==> config.mk <==
export PLATFORM = ihp-sg13g2
export DESIGN_NAME = fd_corner_collector
export DESIGN_NICKNAME = d
export VERILOG_FILES = /design/src/rtl/fd_corner_collector.sv
export SDC_FILE = /design/constraint.sdc
export NUM_CORES = 2
export LEC_CHECK = 0
export BUFFER_PORTS_ARGS = -buffer_cell sg13g2_buf_2
export CAP_MARGIN = 20
export CORE_MARGIN = 24
export CORE_UTILIZATION = 40
export CTS_BUF_LIST = sg13g2_buf_8
export CTS_CLUSTER_DIAMETER = 80
export DETAILED_ROUTE_END_ITERATION = 10
export PLACE_DENSITY = 0.66
export SLEW_MARGIN = 20
export SYNTH_ARGS = -nofsm -noshare
export SYNTH_HDL_FRONTEND = slang
export SYNTH_SLANG_ARGS = --single-unit
==> constraint.sdc <==
create_clock -name clock -period 7.62 [get_ports clock]
set_clock_uncertainty 0.1 [all_clocks]
set_input_delay 0.762 -clock clock [delete_from_list [all_inputs] [get_ports clock]]
set_output_delay 0.762 -clock clock [all_outputs]
set_load 0.01 [all_outputs]
==> src/rtl/fd_corner_collector.sv <==
// Corner collector behind the FAST-9 detector: scores each flagged corner in a
// 2-stage pipeline, queues {address, score} in a FIFO and exposes it on valid/ready.
module fd_corner_collector #(
  parameter int ADDR_W  = 15,
  parameter int DEPTH   = 16,
  parameter int SCORE_W = 12
) (
  input  logic                     clock,
  input  logic                     reset,
  input  logic                     clear,
  input  logic                     isCorner,
  input  logic [ADDR_W-1:0]        refAddr,
  input  logic [7:0]               refPixel,
  input  logic [127:0]             adjPixel,
  input  logic [7:0]               thres,
  output logic                     out_valid,
  input  logic                     out_ready,
  output logic [ADDR_W-1:0]        out_addr,
  output logic [SCORE_W-1:0]       out_score,
  output logic [$clog2(DEPTH):0]   fifo_count,
  output logic [15:0]              corner_count,
  output logic                     overflow
);

  localparam int PTR_W = $clog2(DEPTH);
  localparam logic [PTR_W:0] FULL_COUNT = DEPTH[PTR_W:0];

  logic                v1, v2;
  logic [ADDR_W-1:0]   addr1, addr2;
  logic [7:0]          adjArr [16];
  logic [7:0]          diff   [16];
  logic [7:0]          tNext  [16];
  logic [7:0]          t1     [16];
  logic [SCORE_W-1:0]  scoreSum, score2;

  logic [ADDR_W-1:0]   memAddr  [DEPTH];
  logic [SCORE_W-1:0]  memScore [DEPTH];
  logic [PTR_W-1:0]    wrPtr, rdPtr;
  logic [PTR_W:0]      count;
  logic                full, push, pop;

  // Per-pixel excess of the absolute difference over the threshold.
  always_comb begin
    for (int i = 0; i < 16; i++) begin
      adjArr[i] = adjPixel[8*i +: 8];
      diff[i]   = (adjArr[i] > refPixel) ? adjArr[i] - refPixel : refPixel - adjArr[i];
      tNext[i]  = (diff[i] > thres) ? diff[i] - thres : 8'd0;
    end
  end

  always_comb begin
    scoreSum = '0;
    for (int i = 0; i < 16; i++) begin
      scoreSum = scoreSum + SCORE_W'(t1[i]);
    end
  end

  always_ff @(posedge clock or posedge reset) begin
    if (reset) begin
      v1     <= 1'b0;
      addr1  <= '0;
      t1     <= '{default: 8'd0};
      v2     <= 1'b0;
      addr2  <= '0;
      score2 <= '0;
    end else if (clear) begin
      v1 <= 1'b0;
      v2 <= 1'b0;
    end else begin
      v1 <= isCorner;
      if (isCorner) begin
        addr1 <= refAddr;
        t1    <= tNext;
      end
      v2 <= v1;
      if (v1) begin
        addr2  <= addr1;
        score2 <= scoreSum;
      end
    end
  end

  assign out_valid = (count != '0);
  assign pop       = out_valid && out_ready;
  assign full      = (count == FULL_COUNT);
  // When full, a same-cycle pop frees the slot the write pointer is aimed at.
  assign push      = v2 && (!full || pop);

  always_ff @(posedge clock) begin
    if (push && !clear) begin
      memAddr[wrPtr]  <= addr2;
      memScore[wrPtr] <= score2;
    end
  end

  always_ff @(posedge clock or posedge reset) begin
    if (reset) begin
      wrPtr    <= '0;
      rdPtr    <= '0;
      count    <= '0;
      overflow <= 1'b0;
    end else if (clear) begin
      wrPtr    <= '0;
      rdPtr    <= '0;
      count    <= '0;
      overflow <= 1'b0;
    end else begin
      if (push) wrPtr <= wrPtr + PTR_W'(1);
      if (pop)  rdPtr <= rdPtr + PTR_W'(1);
      case ({push, pop})
        2'b10:   count <= count + (PTR_W+1)'(1);
        2'b01:   count <= count - (PTR_W+1)'(1);
        default: count <= count;
      endcase
      if (v2 && full && !pop) overflow <= 1'b1;
    end
  end

  always_ff @(posedge clock or posedge reset) begin
    if (reset) begin
      corner_count <= '0;
    end else if (clear) begin
      corner_count <= '0;
    end else if (isCorner && corner_count != 16'hFFFF) begin
      corner_count <= corner_count + 16'd1;
    end
  end

  // Gating on out_valid keeps the head outputs at zero while empty.
  assign out_addr   = out_valid ? memAddr[rdPtr]  : '0;
  assign out_score  = out_valid ? memScore[rdPtr] : '0;
  assign fifo_count = count;

endmodule

# After elaboration in Yosys (flattened, before gate mapping)
# Memories as Yosys holds them, arrays and structs flattened.
# Index checks and enable logic that the tools add are counted.
[totals]
reg_bits = 202
mem_bits_rw = 432
inputBits = 164
output_inout_bits = 50
wordCells = 199
n_memories = 2
[op_classes]
addsub = 68
order_cmp = 32
eq_ne = 4
n_mux = 48
bitwise = 1
n_reduce_logical = 18
[memory_table]
columns = ["name", "words", "width", "rd", "rd_ports_with_merged_regs", "write_ports", "line", "text"]
rows = [
  ["memAddr", 16, 15, 1, 0, 1, "36", "logic [ADDR_W-1:0] memAddr [DEPTH];"],
  ["memScore", 16, 12, 1, 0, 1, "37", "logic [SCORE_W-1:0] memScore [DEPTH];"],
]
[op_table]
columns = ["op", "n"]
rows = [
  ["subtractor 8 bit", 48],
  ["> comparator 8 bit", 32],
  ["two-way mux 8 bit", 32],
  ["adder 12 x 8 -> 12 bit", 11],
  ["two-way mux 16 bit", 2],
  ["adder 16 x 1 -> 16 bit, second input constant", 1],
  ["two-way mux 4 bit", 4],
  ["!= test 16 bit, second input constant", 1],
  ["two-way mux 15 bit", 1],
  ["adder 11 x 8 -> 12 bit", 1],
  ["two-way mux 12 bit", 1],
  ["adder 10 x 8 -> 11 bit", 1],
  ["adder 9 x 8 -> 10 bit", 1],
  ["one-hot mux 5 bit (2 select lines)", 1],
  ["adder 8 x 8 -> 9 bit", 1],
  ["adder 4 x 1 -> 4 bit, second input constant", 2],
  ["nonzero test 2 bit", 4],
  ["logical AND 1 bit", 6],
  ["two-way mux 1 bit", 6],
  ["adder 5 x 1 -> 5 bit, second input constant", 1],
  ["== test 5 bit, second input constant", 1],
  ["two-way mux 5 bit", 1],
  ["nonzero test 5 bit", 1],
  ["subtractor 5 x 1 -> 5 bit, second input constant", 1],
  ["other kinds (7)", 10],
]

# Longest topological paths before layout
[logic_depth]
depth_word = 15
depth_mapped = 25
ltp_nobuf = 17

# Worst setup path before layout
# No wires, ideal clock.
[synth_timing]
path_kind = "input to register"
start = "in refPixel[1]"
end = "reg t1[31] in the netlist's numbering"
setup_time_ps = 119
arrival_time_ps = 3164
required_ps = 7401
setup_slack_ps = 4237
stages = 24
n_path_buf = 7
path_cell_list = "buf_4 -> buf_8 -> buf_8 -> nor2b_1 -> a221oi_1 -> buf_2 -> o21ai_1 -> a21oi_1 -> nor2_1 -> xnor2_1 -> mux2_1 -> a21o_1 -> buf_1 -> o21ai_1 -> nand3_1 -> a21oi_1 -> a21o_1 -> buf_2 -> nand3_1 -> a21o_1 -> buf_1 -> o21ai_1 -> a21oi_1 -> a21o_1"
[synth_between]
elab_chain_len = 4
elab_cells_between_ends = 7
classes_between = "3 x add/sub; 2 x order compare; 2 x mux"
[synth_lines]
columns = ["item", "line", "text"]
rows = [
  ["start, declared", "13", "input logic [7:0] refPixel,"],
  ["subtractor 8 bit / > comparator 8 bit (equally long branches)", "46", "diff[i] = (adjArr[i] > refPixel) ? adjArr[i] - refPixel : refPixel - adjArr[i];"],
  ["two-way mux 8 bit *", "46", ""],
  ["subtractor 8 bit / > comparator 8 bit (equally long branches)", "47", "tNext[i] = (diff[i] > thres) ? diff[i] - thres : 8'd0;"],
  ["two-way mux 8 bit *", "47", ""],
  ["end signal, assigned", "73", "t1 <= tNext;"],
  ["end, declared", "33", "logic [7:0] t1 [16];"],
]
# Mark *: on every way between the ends. The rest lies on a longest branch, timed or not.
# A chain may end at the register's enable or synchronous reset.

# Final worst setup path
[layout_timing]
start = "in refPixel[7]"
end = "reg t1[118] in the netlist's numbering"
[layout_between]
elab_chain_len = 4
elab_cells_between_ends = 7
classes_between = "3 x add/sub; 2 x order compare; 2 x mux"
[layout_lines]
columns = ["item", "line"]
rows = [
  ["> comparator 8 bit / subtractor 8 bit (equally long branches)", "46"],
  ["two-way mux 8 bit *", "46"],
  ["subtractor 8 bit / > comparator 8 bit (equally long branches)", "47"],
  ["two-way mux 8 bit *", "47"],
]
# Marked as above.

==> impl_metrics.py <==
metrics = {
    "logic_synthesis": {
        "cell_taking_the_most_area_after_synthesis": "sg13g2_dfrbpq_1",
        "synthesis.area_sq_um": 89900,
        "synth_top_cells_by_area": "sg13g2_dfrbpq_1, sg13g2_mux2_1, sg13g2_xnor2_1",
        "synthesis.area_per_instance_sq_um": 15.5,
        "seq_area_frac_synth_pct": 34.6,
        "yosysMostFrequentCell": "sg13g2_dfrbpq_1",
        "synth_cells": 5797,
        "synth_warnings": 1,
        "most_common_library_cells_after_synthesis": "sg13g2_dfrbpq_1, sg13g2_mux2_1, sg13g2_o21ai_1, sg13g2_buf_1, sg13g2_nor2_1",
        "synth_cell_types": 41,
        "synth-main-ff-cell": "sg13g2_dfrbpq_1",
        "synth_top_area_share_pct": 34.6,
        "synth_seq_cells": 634,
    },
    "finish": {
        "fin_cells": 6261,
        "area_delta_synth_final_pct": 4.38,
        "post_route_cells_drive_above_1_share_pct": 6.12,
        "design.final.nets": 6402,
        "finalInstanceArea_sq_um": 93800,
        "finalCoreUtilization_pct": 42.3,
        "nFillCells": 13500,
    },
    "worst_setup_path": {
        "r2r_slack_ns": 4.29,
        "setup_cp_type": "input pin to flip-flop",
        "r2r-end": "score2[10]",
        "timing.critical_path.slowest_stage_cell": "sg13g2_a22oi_1",
        "crit_top_cell": "sg13g2_buf_1",
        "worst_path_largest_cell_delay_ns": 0.30,
        "worst_setup_path_start_kind": "input pin",
        "worst_setup_path_end_kind": "flip-flop",
        "timing.critical_path.depth": 23,
        "endpoint": "t1[118]",
        "path_buf_inv": 7,
        "crit_path_cell_trace": "buf_2 -> buf_1 -> buf_1 -> buf_1 -> buf_1 -> buf_1 -> xnor2_1 -> nand2_1 -> nor4_1 -> nand4_1 -> o21ai_1 -> buf_1 -> mux2_1 -> nor4_1 -> a21oi_1 -> o21ai_1 -> a221oi_1 -> xnor2_1 -> o21ai_1 -> nand3_1 -> a22oi_1 -> nand3_1 -> o21ai_1",
        "path_max_fanout": 8,
        "worstSetupStartpoint": "refPixel[7]",
        "critical_path_required_ns": 7.78,
        "worstReg2RegStart": "t1[43]",
        "timing.critical_path.max_delay_family": "buffers and inverters",
        "worst-r2r-cell-count": 16,
        "worst-endpoint-arrival_ns": 4.69,
    },
    "worst_hold_path": {
        "hp-class": "flip-flop to flip-flop",
        "holdCritStartpoint": "memScore[5][11]",
    },
    "sta": {
        "post-route-worst-setup-slack_ns": 3.10,
        "fanout_violations": 1,
        "finalHoldViolations": 0,
        "final_setup_vio_count": 0,
        "fin_tns_setup_ns": 0,
        "post-route-period-util_pct": 59.4,
        "max_freq_mhz": 221,
        "final_period_minus_worst_setup_slack_ns": 4.52,
        "setup_repair_after_global_routing_missed_its_margin": "false",
        "slew_headroom_pct": 59.0,
        "slew_violations": 0,
        "worstMarginPinSlew_ns": 1.03,
    },
    "placement": {
        "dpl_worst_slack_ns": 2.81,
        "hpwl_reported_at_the_end_of_detailed_placement_microns": 168000,
        "port-buffer-count": 213,
        "placement.cell_area_sq_um": 91000,
        "final_estimated_routing_congestion_in_global_placement": 0.628,
        "dpl.cell_count": 6136,
    },
    "cts": {
        "cts_max_path_buffers": 3,
        "cts.root.buffer_cell": "sg13g2_buf_8",
        "cts-buffers-inserted": 100,
        "post_cts_resize_count": 0,
        "htree_levels": 4,
        "path_clk_slew_ns": 0.03,
        "post-cts-setup-buffer-count": 0,
        "clk-insertion-delay-late_ns": 0.40,
        "numClockSinks": 634,
        "tritoncts": "built",
        "number_of_hold_repair_buffers_added_at_the_cts_stage": 0,
    },
    "routing": {
        "drt-pass1-iter-count": 7,
        "routed_via_density": 6.69,
        "iteration_0_drc_markers": 2824,
        "dr_total_vias": 41900,
        "total_drc_errors_in_the_routed_layout": 0,
        "wl_per_cell_microns": 32.5,
        "detail-route-antenna-nets": 0,
        "finalWirelength_microns": 203000,
    },
    "grt": {
        "grt_start_max_net_pins": 17,
        "global_route_wire_length_before_repair_microns": 299000,
        "antenna_violations_before_repair": 3,
        "grt.total_usage_pct": 9.33,
        "vias_in_the_first_global_route": 40800,
        "overflow": 0,
    },
    "floorplanning": {
        "fp.coreArea_sq_um": 222000,
        "chipHeight_microns": 522,
        "pin_count": 214,
        "die_x_microns": 522,
        "floorplan.die_area_sq_um": 273000,
        "std_cell_rows": 124,
        "initial_core_util_pct": 40.5,
        "taps": 0,
    },
    "pwr": {
        "p_leak_uw": 8.45,
        "powerDensity_nw_per_um2": 166,
        "peakVddDrop_mv": 18.8,
    },
    "run_status": {
        "failed_checks": "fanout limit",
        "run_status": "complete, but fails checks",
    },
    "run": {
        "max-cap-violations": 0,
    },
}
-- worst register-to-register path: cells and delay by family, from the launching register on --
family           cells  stage delay, ns
AO/OA/AOI/OAI       11            1.92
XOR/XNOR             4            0.74
flip-flops           1            0.26
AND/OR/NAND/NOR      1            0.20
-- final cells by class --
class	count	area [sq um]	area share, %
Timing Repair Buffer	645	5070	5.40
Tie cell	432	3140	3.34
Clock buffer	114	2690	2.87
Sequential cell	634	31100	33.1
Clock inverter	8	87.1	0.0928
Multi-Input combinational cell	4236	50700	54.1
Antenna cell	3	16.3	0.0174
Inverter	189	1040	1.10
-- registers in the layout, summed over array words and instances, names as in the netlist, 4 cells and up --
name and flops:
memAddr 240, corner_count 16, t1 128, score2 12
wrPtr 4, rdPtr 4, addr1 15, addr2 15
memScore 192, fifo_count 5
-- stage by stage --
stage	power (uW)	hold slack [ns]
after global routing	16700	0.201
after floorplan	12600	0.162
final	15600	0.186
after CTS	15600	0.186
after global placement	13500	0.172
after detailed placement	13600	0.177
-- kinds of logic after synthesis --
| family | synth area share (%) |
|---|---|
| simple gates | 17.3 |
| compound gates | 13.3 |
| buf+inv | 9.00 |
| mux | 16.5 |
| flops | 34.6 |
| xor+xnor | 9.35 |
| other cells | 0.00807 |
-- worst min path at each step --
stage / end / slack [ns] / cells after the start
finish: memScore[5][11] / 0.19 / 2
detailed placement: memScore[10][11] / 0.18 / 2
CTS: memScore[10][11] / 0.19 / 2
global route: memScore[5][11] / 0.20 / 2
global placement: memScore[10][11] / 0.17 / 2
floorplan: memScore[13][11] / 0.16 / 2
-- layout by cell type (no fill, tap or decap), types with 2 or more instances in the layout --
cell and count:
sg13g2_nor2_2 6, sg13g2_or3_1 27, sg13g2_nand2_2 6, sg13g2_antennanp 3, sg13g2_nand3b_1 18, sg13g2_o21ai_1 508, sg13g2_a21oi_1 334, sg13g2_tiehi 432
sg13g2_nand3_1 149, sg13g2_inv_2 4, sg13g2_or2_1 77, sg13g2_and2_1 99, sg13g2_or4_1 13, sg13g2_a221oi_1 107, sg13g2_nor2_1 464, sg13g2_nand4_1 76
sg13g2_dfrbpq_1 634, sg13g2_a21oi_2 19, sg13g2_buf_1 432, sg13g2_nand2b_1 106, sg13g2_a21o_2 2, sg13g2_nand2_1 446, sg13g2_mux4_1 140, sg13g2_nor3_1 125
sg13g2_a21o_1 121, sg13g2_nor2b_2 8, sg13g2_xnor2_1 409, sg13g2_a22oi_1 87, sg13g2_xor2_1 170, sg13g2_and4_1 16, sg13g2_mux2_1 521, sg13g2_nor3_2 4
sg13g2_buf_2 213, sg13g2_and3_1 20, sg13g2_nor2b_1 109, sg13g2_inv_1 189, sg13g2_nor4_1 46, sg13g2_nand2b_2 2, sg13g2_inv_8 3, sg13g2_buf_8 114
-- power by group --
group,internal (uW),switching [uW]
combinational,3670,4690
sequential,5000,263
clock,1110,863
total,9790,5820
-- layer usage --
| metal | wire, microns | part of all wire, % | global-route usage [%] | vias up |
|---|---|---|---|---|
| Metal1 | - | - | - | 20900 |
| Metal4 | 9870 | 4.9 | 0.314 | 18 |
| Metal5 | 186 | 0.092 | 0 | - |
| Metal2 | 101000 | 50 | 22.3 | 19600 |
| Metal3 | 92300 | 45 | 15.3 | 1293 |
Power figures use the tool's default switching activity.
